`src/rtl/pwm_peripheral.sv`:
```
// Sixteen-channel drive block: each output is off, statically on, or driven by a shared PWM waveform
// whose duty is latched only at period boundaries so mid-period writes never glitch the output.
module pwm_peripheral #(
    parameter int PRESCALE = 10
) (
    input  logic        clk,
    input  logic        rst_n,
    input  logic [7:0]  en_reg_out_7_0,
    input  logic [7:0]  en_reg_out_15_8,
    input  logic [7:0]  en_reg_pwm_7_0,
    input  logic [7:0]  en_reg_pwm_15_8,
    input  logic [7:0]  pwm_duty_cycle,
    output logic [15:0] out,
    output logic        period_start
);

    localparam logic [9:0] PRE_LAST = 10'(PRESCALE - 1);

    logic [9:0]  prescaler;
    logic [7:0]  pwm_cnt;
    logic [7:0]  duty_shadow;
    logic        tick;
    logic        wrap;
    logic        pwm_level;
    logic [15:0] en_out;
    logic [15:0] en_pwm;

    // Full scale is special-cased so 8'hFF has no low slot at pwm_cnt==255.
    function automatic logic level_of(input logic [7:0] cnt, input logic [7:0] duty);
        return (duty == 8'hFF) ? 1'b1 : (cnt < duty);
    endfunction

    assign tick      = (prescaler == PRE_LAST);
    assign wrap      = tick && (pwm_cnt == 8'hFF);
    assign pwm_level = level_of(pwm_cnt, duty_shadow);
    assign en_out    = {en_reg_out_15_8, en_reg_out_7_0};
    assign en_pwm    = {en_reg_pwm_15_8, en_reg_pwm_7_0};

    always_ff @(posedge clk) begin
        if (!rst_n) begin
            prescaler    <= '0;
            pwm_cnt      <= '0;
            duty_shadow  <= '0;
            out          <= '0;
            period_start <= 1'b0;
        end else begin
            prescaler <= tick ? '0 : prescaler + 10'd1;
            if (tick) begin
                pwm_cnt <= pwm_cnt + 8'd1;
            end
            if (wrap) begin
                duty_shadow <= pwm_duty_cycle;
            end
            period_start <= wrap;
            // Enables are not period-buffered; only the PWM waveform itself is.
            out <= en_out & (~en_pwm | {16{pwm_level}});
        end
    end

endmodule
```
`config.mk`:
```
export PLATFORM = ihp-sg13g2
export DESIGN_NAME = pwm_peripheral
export DESIGN_NICKNAME = d
export VERILOG_FILES = /design/src/rtl/pwm_peripheral.sv
export SDC_FILE = /design/constraint.sdc
export NUM_CORES = 1
export LEC_CHECK = 0
export BUFFER_PORTS_ARGS = -buffer_cell sg13g2_buf_2
export CAP_MARGIN = 10
export CORE_UTILIZATION = 59
export CTS_BUF_LIST = sg13g2_buf_8
export DETAILED_ROUTE_END_ITERATION = 16
export GPL_TIMING_DRIVEN = 0
export PLACE_DENSITY = 0.95
export SLEW_MARGIN = 5
export SYNTH_ARGS = -nofsm -noshare
export SYNTH_HDL_FRONTEND = slang
export SYNTH_SLANG_ARGS = --single-unit
export TNS_END_PERCENT = 50
```
`constraint.sdc`:
```
create_clock -name clk -period 2.78 [get_ports clk]
set_clock_uncertainty 0.15 [all_clocks]
set_input_delay 0.417 -clock clk [delete_from_list [all_inputs] [get_ports clk]]
set_output_delay 0.417 -clock clk [all_outputs]
set_load 0.01 [all_outputs]
```
After elaboration in Yosys (flattened, before gate mapping)
Index checks and enable logic that the tools add are counted.

Register bits after elaboration: 43. Input port bits: 42. Output and inout bits: 17. Logic and storage cells: 18.

Add/subtract/negate cells: 2. Order comparisons: 1. Eq/ne operators: 3. Muxes and demuxes: 1. Bitwise logic cells: 4. Reductions and logical operators: 2.

Operator list (count): $and A16 B16 Y16 (1); $eq A8 B8 Y1 const B (2); $not A16 Y16 (1); $or A16 B16 Y16 (1); $add A10 B1 Y10 const B (1); $eq A10 B4 Y1 const B (1); $add A8 B1 Y8 const B (1); $lt A8 B8 Y1 (1); $reduce_or A2 Y1 (1); $logic_and A1 B1 Y1 (1); $mux W1 (1); $not A1 Y1 (1).

Longest topological paths before layout
Gate-level depths: netlist of run 1.

Depth in word-level cells: 4. Gate-level depth with buffers: 7. Mapped depth without buffers: 5.

Worst setup path after synthesis of run 1
OpenSTA, ideal clock, no wires.

Path kind: register to register. Start point: register prescaler[4]. End point: register duty_shadow[5]. Library setup time: 0.117 ns. Arrival: 1.033 ns. Required time: 2.513 ns. Path slack: 1.480 ns. Cell stages (with the launch flop): 8. Buffers on the path: 2. Clock period less this slack: 1.300 ns. Cell sequence: dfrbpq_1 nor4_2 and4_1 buf_8 nand4_1 buf_4 mux2_1 and2_1.

Word-level cells in the longest chain between the ends: 2.

RTL lines: from (decl) (line 19) `logic [9:0] prescaler;`; from (signal assigned) (line 47) `prescaler <= tick ? '0 : prescaler + 10'd1;`; $eq A10 B4 Y1 (line 33) `assign tick = (prescaler == PRE_LAST);`; $logic_and A1 B1 Y1 (line 34) `assign wrap = tick && (pwm_cnt == 8'hFF);`; to (signal assigned) (line 52) `duty_shadow <= pwm_duty_cycle;`; to (decl) (line 21) `logic [7:0] duty_shadow;`.

Every way passes these cells. A chain may end at the register's enable or synchronous reset.

Worst setup path in the final report of run 1
Start point: register pwm_cnt[6]. End point: register out[7].

Word-level cells in the longest chain between the ends: 4.

RTL lines: from (decl) (line 20) `logic [7:0] pwm_cnt;`; from (signal assigned) (line 49) `pwm_cnt <= pwm_cnt + 8'd1;`; $lt A8 B8 Y1 (line 30) `return (duty == 8'hFF) ? 1'b1 : (cnt < duty);`; $mux W1 (line 30); $or A16 B16 Y16 (line 56) `out <= en_out & (~en_pwm | {16{pwm_level}});`; $and A16 B16 Y16 (line 56); to (signal assigned) (line 56); to (decl) (line 13) `output logic [15:0] out,`.

Every way passes these cells.

==> results of run 1 <==
per-layer routing:
layer / GRT usage [%] / vias up / routed length (um) / part of all wire, %
Metal1: - / 979 / - / -
Metal5: 0 / - / 0 / 0
Metal3: 10.5 / 76 / 2890 / 38
Metal4: 0.211 / 0 / 390 / 5.2
Metal2: 23.8 / 795 / 4240 / 56
logic make-up (layout without fill, tap and decap cells):
family / after synthesis / count (layout) / synth area share, %
simple gates: 98 / 98 / 21.6
flops: 43 / 43 / 54.2
buf+inv: 31 / 109 / 5.51
compound gates: 27 / 27 / 8.78
xor+xnor: 16 / 16 / 5.98
mux: 8 / 8 / 3.73
other cells: 1 / 43 / 0.187
power by group:
group | switching [mW] | internal [mW]
logic | 0.0324 | 0.0282
registers | 0.00413 | 0.852
clock network | 0.159 | 0.243
cell type report:
type / instances / share of cell area, %
inverters: 20 / 2.18
repair buffers: 64 / 11.4
multi-input cells: 149 / 31.2
clock buffers: 9 / 4.25
flip-flops and latches: 43 / 42.1
tie cells: 43 / 6.24
clock inverters: 5 / 0.544
plain buffers: 11 / 2.11
sequential cells by signal, summed over array words and instances, names as in the netlist:
| register | cells |
|---|---|
| prescaler | 10 |
| period_start | 1 |
| out | 16 |
| duty_shadow | 8 |
| pwm_cnt | 8 |
stage by stage:
stage | hold WS [ns] | instance area (um2) | std cells | total power, mW | utilization [%]
after floorplan | 0.141 | 4190 | 266 | 0.888 | -
after global placement | 0.167 | 4710 | 323 | 0.918 | 73.6
after detailed placement | 0.170 | 4760 | 330 | 0.922 | 74.3
after CTS | 0.177 | 5000 | 344 | 1.32 | 78.1
after global routing | 0.199 | 5000 | 344 | 1.36 | 78.1
final | 0.177 | 5000 | 344 | 1.32 | 78.1
critical path: cells and delay by family (launching register included):
kind	cells	cell delay (ns)
AO/OA/AOI/OAI	4	0.60
buffers and inverters	2	0.36
flip-flops	1	0.24
AND/OR/NAND/NOR	1	0.14
how the worst max path moves through the flow:
| stage | startpoint | end | cells after the start |
|---|---|---|---|
| floorplan | prescaler[4]$_SDFF_PP0_ | duty_shadow[5]$_SDFFE_PN0P_ | 7 |
| CTS | prescaler[4]$_SDFF_PP0_ | duty_shadow[2]$_SDFFE_PN0P_ | 8 |
| global placement | prescaler[4]$_SDFF_PP0_ | duty_shadow[4]$_SDFFE_PN0P_ | 7 |
| global route | prescaler[4]$_SDFF_PP0_ | duty_shadow[1]$_SDFFE_PN0P_ | 8 |
| finish | pwm_cnt[6]$_SDFFE_PN0P_ | out[7]$_SDFF_PN0_ | 7 |
| detailed placement | prescaler[4]$_SDFF_PP0_ | duty_shadow[2]$_SDFFE_PN0P_ | 8 |
cell usage after synthesis, drive strengths merged:
cell	n
nor2b	9
tiehi	1
nor4	3
o21ai	7
and3	2
xor2	12
a221oi	17
a21o	1
nor2	34
and2	9
mux2	8
a21oi	2
xnor2	4
nand3	6
dfrbpq	43
nand4	4
nand2	23
inv	20
and4	3
nand2b	5
buf	11
layout by cell type, fill, tap and decap left out, drive strengths merged, types with 2 or more instances in the layout:
cell type,count
dfrbpq,43
nand3,6
a221oi,17
xnor2,4
a21oi,2
nor2,34
nor2b,9
xor2,12
and4,3
and2,9
inv,25
nor4,3
tiehi,43
nand2,23
nand2b,5
o21ai,7
mux2,8
and3,2
buf,84
nand4,4
==> impl_metrics.csv, run 1 <==
group,metric,value,unit
run_status,status,"finished, final reports clean",
detailed_routing,via_per_inst,5.38,
final_layout,multi_input_area,0.00156,mm2
setup_path,path_common_cell,"o21ai_1",
die,io_pins,59,
synthesis,ys_ff_latch,43,
sta,worst_pin_slew,0.334,ns
final_layout,area_delta_synth_final,28.6,%
die,die_w,116,um
hold_path,hold_end,"prescaler[0]$_SDFF_PP0_",
global_routing,first_global_vias,1908,
final_layout,seq_area,0.00211,mm2
sta,finalMaxSlewViolations,0,
clock_network,clkTransAtPathRegs,0.03,ns
placed_design,io_buffers,57,
synthesis,yosysTopAreaCellShare,54.2,%
setup_path,reg2regPathDepth,7,
detailed_routing,drt-initial-drc-count,159,
clock_network,post_cts_resized,0,
clock_network,cts_buffer_depth,2,
hold_path,whs_path_depth,1,
clock_network,h-tree-depth,3,
final_layout,nFillCells,268,
clock_network,hold_buffers,0,
setup_path,cpMaxStageDelayCell,"a21oi_1",
setup_path,crit_chain,"nand2_1 -> o21ai_1 -> o21ai_1 -> a21oi_1 -> buf_2 -> buf_1 -> a221oi_1",
sta,hold_violations,0,
die,dieArea,0.0135,mm2
synthesis,ys_warn_count,1,
sta,setup_viol,0,
power_and_ir_drop,powerDensity,264,mW/mm2
setup_path,r2r_start,"pwm_cnt[6]$_SDFFE_PN0P_",
hold_path,hp-class,"flip-flop to flip-flop",
sta,min_period,1.63,ns
die,nWellTaps,0,
die,fp.dieH,116,um
setup_path,arrival,1.51,ns
synthesis,synthDistinctLibCells,27,
detailed_routing,drtAntennaViolNets,0,
power_and_ir_drop,leakage,118,nW
sta,setup_tns,0,ns
clock_network,numCtsBuffers,9,
clock_network,cts_tree,"built",
synthesis,ys_seq_area_share,54.2,%
detailed_routing,finalWirelength,7520,um
setup_path,critPathMaxFanout,8,
power_and_ir_drop,peakVddDrop,1.61,mV
placed_design,pre_cts_slack,1.18,ns
final_layout,nets,383,
global_routing,overflow,0,
clock_network,clockRootBuffer,"buf_8",
flow_run,max_cap_violations,0,
synthesis,synth_top_area_cell,"dfrbpq_1",
clock_network,clock_sinks,43,
die,initial_core_util,60.7,%
final_layout,drive_gt1_share,20.9,%
setup_path,r2r-end,"out[7]$_SDFF_PN0_",
detailed_routing,post-route-drc-count,0,
detailed_routing,first_pass_iters,4,
placed_design,routabilityCongestion,0.527,
global_routing,grt_max_degree,9,
global_routing,grt_first_pass_wirelength,12200,um
die,core.rowCount,21,
setup_path,crit_required,2.66,ns
synthesis,synth_area,0.00389,mm2
setup_path,reg2reg_slack,1.15,ns
sta,drv_fanout,0,
global_routing,grt_use_total,8.16,%
clock_network,clock_latency,0.17,ns
synthesis,synth_area_leaders,"dfrbpq_1 (54%), a221oi_1 (6.3%), nor2_1 (6.3%)",
sta,fin_ws,1.15,ns
detailed_routing,wl_per_cell,21.9,um
setup_path,endpoint_kind,"flip-flop",
clock_network,postCtsSetupRepairBufs,0,
sta,maxSlewHeadroom,86.7,%
sta,fin_crit_sh,58.5,%
hold_path,worstHoldStart,"prescaler[0]$_SDFF_PP0_",
setup_path,path_class,"flip-flop to flip-flop",
setup_path,critPathLaunchType,"flip-flop",
detailed_routing,vias,1850,
synthesis,synth_cells,224,
global_routing,antenna_found_initial,0,
synthesis,avgSynthCellArea,17.4,um2
setup_path,slowest_delay,0.29,ns
sta,fmax,615,MHz
final_layout,antenna_cells,0,
sta,rsz0062_at_grt,"no",
placed_design,place_hpwl,5940,um
die,core,0.00640,mm2
(Power assumes the default switching activity.)
==> inputs of run 2 (changes only) <==
ABC_AREA = 1   (was unset)
CORE_UTILIZATION = 54   (was 59)
PLACE_DENSITY = 0.92   (was 0.95)
clock period = 1.56 ns   (was 2.78 ns; I/O delays follow)
==> run 2 against run 1 <==
- register-to-register slack worse by 0.99 ns
- flip-flop and latch count did not move
- sequential power increased by 78%
- combinational power increased by 56%
- critical path depth is 1 higher
- sequential share of layout area increased by 2.4 points
- die area is 0.92% higher
- wire length is 5.6% lower
- hold slack worse by 0.13 ns
- critical path type unchanged
- largest power group unchanged
- highest routed layer unchanged
==> impl_metrics.csv, run 2 <==
group,metric,value,unit
detailed_routing,drtAntennaViolNets,0,
power_and_ir_drop,pwr-share-clk,30.8,%
detailed_routing,post-route-drc-count,0,
final_layout,fin_util,73.4,%
setup_path,arrival,1.30,ns
final_layout,final_common_cell,"buf_2",
synthesis,synth_top_area_cell,"dfrbpq_1",
power_and_ir_drop,intPower,2.00,mW
sta,setup_tns,0,ns
detailed_routing,metal3_wirelength,2210,um
sta,fin_crit_sh,89.8,%
placed_design,io_buffers,57,
global_routing,first_global_vias,1781,
final_layout,antenna_cells,0,
final_layout,layout_common_cells,"buf_2 (62), nand2_1 (47), dfrbpq_1 (43), tiehi (43)",
synthesis,synth_area_leaders,"dfrbpq_1 (58%), nand2_1 (9.7%), a21oi_1 (6.8%)",
clock_network,cts_buffer_depth,2,
synthesis,yosys_most_used_dff,"dfrbpq_1",
synthesis,ys_ff_latch,43,
power_and_ir_drop,p_comb_share,4.0,%
power_and_ir_drop,seqPwrFrac,65.2,%
clock_network,clkTransAtPathRegs,0.03,ns
placed_design,place_hpwl,5740,um
detailed_routing,vias,1763,
sta,worst_pin_slew,0.190,ns
power_and_ir_drop,leakage,132,nW
setup_path,endpoint_kind,"flip-flop",
final_layout,seq_area,0.00211,mm2
clock_network,clock_latency,0.17,ns
detailed_routing,wl_per_cell,20.4,um
clock_network,clockRootBuffer,"buf_8",
sta,maxSlewHeadroom,92.4,%
placed_design,placedCellCount,334,
final_layout,nFillCells,299,
run_status,status,"finished, final reports clean",
setup_path,path_class,"flip-flop to flip-flop",
synthesis,synthTopCellsByCount,"nand2_1 (48), dfrbpq_1 (43), nor2_1 (29)",
global_routing,antenna_found_initial,0,
final_layout,nets,387,
power_and_ir_drop,powerDensity,494,mW/mm2
detailed_routing,finalWirelength,7100,um
detailed_routing,via_per_inst,5.07,
clock_network,cts_tree,"built",
hold_path,hp-class,"input pin to flip-flop",
placed_design,routabilityCongestion,0.513,
synthesis,yosysMostFrequentCell,"nand2_1",
sta,hold_violations,0,
die,initial_core_util,56.0,%
setup_path,endpoint,"duty_shadow[5]$_SDFFE_PN0P_",
synthesis,yosysTopAreaCellShare,58.5,%
synthesis,avgSynthCellArea,15.8,um2
clock_network,h-tree-depth,3,
global_routing,grt_use_total,7.66,%
clock_network,numCtsBuffers,9,
final_layout,multi_input_area,0.00132,mm2
die,io_pins,59,
die,core.rowCount,21,
setup_path,r2r_start,"pwm_cnt[1]$_SDFFE_PN0P_",
clock_network,clock_sinks,43,
power_and_ir_drop,p_sw,0.340,mW
final_layout,largest_reg_flops,16,
power_and_ir_drop,switching_share,14.6,%
flow_run,max_cap_violations,0,
setup_path,critPathMaxFanout,8,
final_layout,top_register,"out",
detailed_routing,drt-initial-drc-count,112,
die,dieArea,0.0136,mm2
setup_path,reg2reg_slack,0.16,ns
setup_path,crit_chain,"nand3_1 -> nor2_1 -> nand3_1 -> nor3_2 -> buf_2 -> nand2_2 -> nand2_1 -> a21oi_1",
setup_path,startpoint,"pwm_cnt[1]$_SDFFE_PN0P_",
synthesis,ys_seq_area_share,58.5,%
detailed_routing,wl_metal4,266,um
sta,setup_viol,0,
die,nWellTaps,0,
setup_path,crit_required,1.46,ns
setup_path,critPathLaunchType,"flip-flop",
setup_path,cpMaxStageDelayCell,"dfrbpq_1",
global_routing,overflow,0,
sta,rsz0062_at_grt,"no",
sta,finalMaxSlewViolations,0,
sta,fmax,714,MHz
synthesis,synth_cells,228,
final_layout,area_delta_synth_final,31.2,%
final_layout,final_cell_count_no_fill,348,
die,die_w,117,um
setup_path,slowest_delay,0.23,ns
power_and_ir_drop,peakVddDrop,8.69,mV
detailed_routing,first_pass_iters,4,
sta,drv_fanout,0,
global_routing,grt_max_degree,9,
die,fp.dieH,117,um
global_routing,grt_first_pass_wirelength,11300,um
sta,min_period,1.40,ns
detailed_routing,wl_metal2,4620,um
synthesis,synthDistinctLibCells,22,
synthesis,ys_warn_count,1,
final_layout,reg.largest.list,"out x16, prescaler x10",
setup_path,path_common_cell,"nand3_1",
clock_network,postCtsSetupRepairBufs,0,
final_layout,drive_gt1_share,22.4,%
setup_path,reg2regPathDepth,8,
die,core,0.00644,mm2
setup_path,r2r-end,"duty_shadow[5]$_SDFFE_PN0P_",
synthesis,synth_area,0.00360,mm2
==> run 2: cell count changes after synthesis, moves of 4 or more <==
| cell | previous run | this run |
|---|---|---|
| a221oi_1 | 17 | 0 |
| nand4_1 | 4 | 0 |
| inv_1 | 20 | 24 |
| nor3_1 | 0 | 19 |
| mux2_1 | 8 | 0 |
| and2_1 | 9 | 0 |
| o21ai_1 | 7 | 1 |
| xor2_1 | 12 | 0 |
| buf_1 | 8 | 4 |
| nand2_1 | 23 | 48 |
| nand3_1 | 6 | 12 |
| nor2_1 | 34 | 29 |
| a21oi_1 | 2 | 27 |
| nor2b_1 | 9 | 3 |
==> run 2: cell families (layout without fill, tap and decap cells) <==
group	Yosys count	in the layout	share of synthesized area (%)
buffers and inverters	29	107	4.68
other	1	43	0.201
DFF	43	43	58.5
and+or+nand+nor	122	122	27.8
xor gates and xnor gates	3	3	1.21
AOI/OAI and AO/OA	30	30	7.65
==> run 2: how the worst min path moves through the flow <==
stage	from	endpoint	depth (start not counted)
detailed placement	prescaler[0]$_SDFF_PP0_	prescaler[0]$_SDFF_PP0_	1
CTS	en_reg_pwm_15_8[1]	out[9]$_SDFF_PN0_	2
finish	en_reg_pwm_15_8[4]	out[12]$_SDFF_PN0_	2
global placement	prescaler[0]$_SDFF_PP0_	prescaler[0]$_SDFF_PP0_	1
global route	en_reg_pwm_7_0[1]	out[1]$_SDFF_PN0_	2
floorplan	prescaler[0]$_SDFF_PP0_	prescaler[0]$_SDFF_PP0_	1
==> run 2: cell type report <==
type                            count  share of cell area, %
Sequential cell                    43                   44.6
Multi-Input combinational cell    155                   28.0
Timing Repair Buffer               64                   12.1
Tie cell                           43                   6.60
Clock buffer                        9                   4.49
Inverter                           24                   2.76
Buffer                              5                  0.845
Clock inverter                      5                  0.576
==> run 2: critical path, delay by kind of cell, from the launching register on <==
family | cells | cell delay (ns)
flops | 1 | 0.23
simple gates | 6 | 0.70
buf+inv | 1 | 0.15
compound gates | 1 | 0.06
==> run 2: repair_timing <==
item,in CTS,in global routing
endpoints found under the setup margin,0,17
hold buffers,0,0
gates resized for setup,0,5
hold endpoints to repair,0,0
==> run 2: power by group through the flow <==
stage	clock network (mW)	registers, mW	logic [mW]
after global placement	0	1.53	0.0859
after CTS	0.729	1.52	0.0923
final	0.719	1.52	0.0946
after floorplan	0	1.54	0.0335
after detailed placement	0	1.54	0.0919
after global routing	0.779	1.52	0.106
==> run 2: through the flow <==
stage | hold WS (ns) | total power, mW | instance area (um2) | setup WS, ns
4_1_cts | 0.0399 | 2.34 | 4720 | 0.0198
2_1_floorplan | 0.110 | 1.57 | 3910 | 0.339
3_5_place_dp | 0.134 | 1.63 | 4480 | 0.0339
3_3_place_gp | 0.131 | 1.62 | 4430 | 0.0836
6_report | 0.0426 | 2.34 | 4730 | 0.160
5_1_grt | 0.0330 | 2.41 | 4730 | 0.0114
==> run 2: per-layer routing <==
metal | vias to the layer above | track usage [%] | share of wire [%]
Metal1 | 966 | - | -
Metal2 | 736 | 24.3 | 65
Metal3 | 61 | 8.55 | 31
Metal4 | 0 | 0 | 3.7
Metal5 | - | 0 | 0
==> inputs of run 3 (changes only) <==
CORE_MARGIN = 20   (was unset)
==> run 3 against run 2 <==
- via count increased by 2.0%
- critical endpoint is now period_start$_SDFF_PN0_
- register-to-register slack got worse by 0.07 ns
- die area increased by 8.8%
- fmax decreased by 4.6%
- hold slack improved by 0.0039 ns
- design area increased by 0.84%
==> impl_metrics.csv, run 3 (synthesized netlist as in run 2, its figures left out) <==
group,metric,value,unit
die,die_w,122,um
detailed_routing,drt-initial-drc-count,116,
power_and_ir_drop,total_power,2.33,mW
power_and_ir_drop,p_comb_share,4.1,%
global_routing,grt_max_degree,9,
detailed_routing,first_pass_iters,4,
run_status,status,"finished, final reports clean",
sta,hold_ws,0.0465,ns
final_layout,final_common_cell,"buf_2",
detailed_routing,post-route-drc-count,0,
final_layout,largest_reg_flops,16,
final_layout,reg.largest.list,"out x16, prescaler x10",
setup_path,endpoint_kind,"flip-flop",
placed_design,routabilityCongestion,0.453,
setup_path,critPathMaxFanout,5,
clock_network,h-tree-depth,3,
power_and_ir_drop,p_sw,0.335,mW
global_routing,antenna_found_initial,0,
flow_run,max_cap_violations,0,
clock_network,clock_sinks,43,
setup_path,cpMaxStageDelayCell,"dfrbpq_1",
setup_path,path_common_cell,"nor3_1",
setup_path,crit_required,1.44,ns
setup_path,critPathLaunchType,"flip-flop",
clock_network,clkTransAtPathRegs,0.03,ns
setup_path,cpLargestDelayFamily,"simple AND/OR/NAND/NOR gates",
sta,maxSlewHeadroom,92.7,%
detailed_routing,wl_metal2,4820,um
global_routing,grt_first_pass_wirelength,11300,um
die,nWellTaps,0,
sta,finalMaxSlewViolations,0,
die,initial_core_util,58.8,%
setup_path,crit_buf_inv,2,
power_and_ir_drop,seqPwrFrac,65.3,%
power_and_ir_drop,peakVddDrop,4.95,mV
detailed_routing,vias,1798,
clock_network,numCtsBuffers,9,
final_layout,nets,393,
power_and_ir_drop,pwr-share-clk,30.6,%
clock_network,cts_tree,"built",
clock_network,clockRootBuffer,"buf_8",
sta,setup_viol,0,
global_routing,grt_use_total,7.12,%
final_layout,top_register,"out",
die,dieArea,0.0148,mm2
sta,min_period,1.47,ns
placed_design,place_hpwl,5660,um
sta,worst_pin_slew,0.182,ns
detailed_routing,metal3_wirelength,2510,um
setup_path,crit_chain,"inv_1 -> nand2_1 -> nor3_1 -> nand2b_1 -> nor2b_2 -> buf_1 -> nand2_2 -> nor2_2 -> nand3_1 -> nor3_1",
final_layout,drive_gt1_share,21.5,%
detailed_routing,via_per_inst,5.08,
power_and_ir_drop,leakage,116,nW
clock_network,clock_latency,0.17,ns
die,core,0.00613,mm2
clock_network,cts_buffer_depth,2,
global_routing,first_global_vias,1781,
power_and_ir_drop,switching_share,14.4,%
die,fp.dieH,122,um
detailed_routing,drtAntennaViolNets,0,
sta,setup_tns,0,ns
setup_path,path_class,"flip-flop to flip-flop",
detailed_routing,wl_per_cell,21.6,um
sta,drv_fanout,0,
setup_path,arrival,1.35,ns
power_and_ir_drop,powerDensity,489,mW/mm2
final_layout,area_delta_synth_final,32.3,%
final_layout,antenna_cells,0,
detailed_routing,wl_metal4,315,um
global_routing,overflow,0,
placed_design,io_buffers,57,
detailed_routing,top_layer_used,"Metal5",
sta,fmax,681,MHz
detailed_routing,finalWirelength,7660,um
setup_path,slowest_delay,0.17,ns
final_layout,layout_common_cells,"buf_2 (60), nand2_1 (47), dfrbpq_1 (43), tiehi (43)",
sta,fin_crit_sh,94.1,%
power_and_ir_drop,intPower,2.00,mW
hold_path,hp-class,"input pin to flip-flop",
sta,hold_violations,0,
die,core.rowCount,20,
die,io_pins,59,
==> run 3: worst register-to-register path, stage by stage, from the launching register on <==
cell and delay (ns):
dfrbpq_1 0.17, inv_1 0.08, nand2_1 0.07, nor3_1 0.10, nand2b_1 0.09, nor2b_2 0.10
buf_1 0.13, nand2_2 0.07, nor2_2 0.09, nand3_1 0.16, nor3_1 0.13
==> run 3: final timing paths <==
check	from	endpoint	cells past startpoint	slack, ns
worst max-delay path	prescaler[6]$_SDFF_PP0_	period_start$_SDFF_PN0_	10	0.09
worst min-delay path	en_reg_pwm_15_8[5]	out[13]$_SDFF_PN0_	2	0.05
worst max register to register	prescaler[6]$_SDFF_PP0_	period_start$_SDFF_PN0_	10	0.09
worst min register to register	prescaler[0]$_SDFF_PP0_	prescaler[0]$_SDFF_PP0_	1	0.14
==> run 3: final cells by class <==
class	count	area (um2)
buffer	5	38.1
clock buffer	9	212
clock inverter	5	27.2
fill	251	1370
inverter	24	131
multi-input combinational	155	1320
sequential	43	2110
tie	43	312
timing repair buffer	70	615
==> run 3: per-layer routing <==
layer / global-route usage, % / up-vias
Metal3: 8.64 / 48
Metal2: 20.9 / 771
Metal1: - / 977
Metal4: 0.555 / 2
Metal5: 0 / -
==> run 3: timing repair <==
action | CTS | global route
setup endpoints to repair | 3 | 16
gates resized for setup | 1 | 2
setup buffers | 0 | 6
hold buffers | 0 | 0
cloned | 0 | 0
==> run 3: power groups by stage <==
stage	clock network, mW	logic [mW]	registers, mW
3_3_place_gp	0	0.0865	1.53
5_1_grt	0.766	0.106	1.52
6_report	0.713	0.0953	1.52
3_5_place_dp	0	0.0916	1.54
2_1_floorplan	0	0.0335	1.54
4_1_cts	0.723	0.0927	1.52
==> run 3: metrics by stage <==
step	std cells	utilization [%]	cell area (um2)	worst slack, ns
floorplan	270	-	3910	0.339
global placement	327	72.2	4430	0.0882
detailed placement	334	73.0	4480	0.0744
CTS	348	77.0	4720	0.0409
global route	354	77.7	4770	-0.0347
finish	354	77.7	4770	0.0915
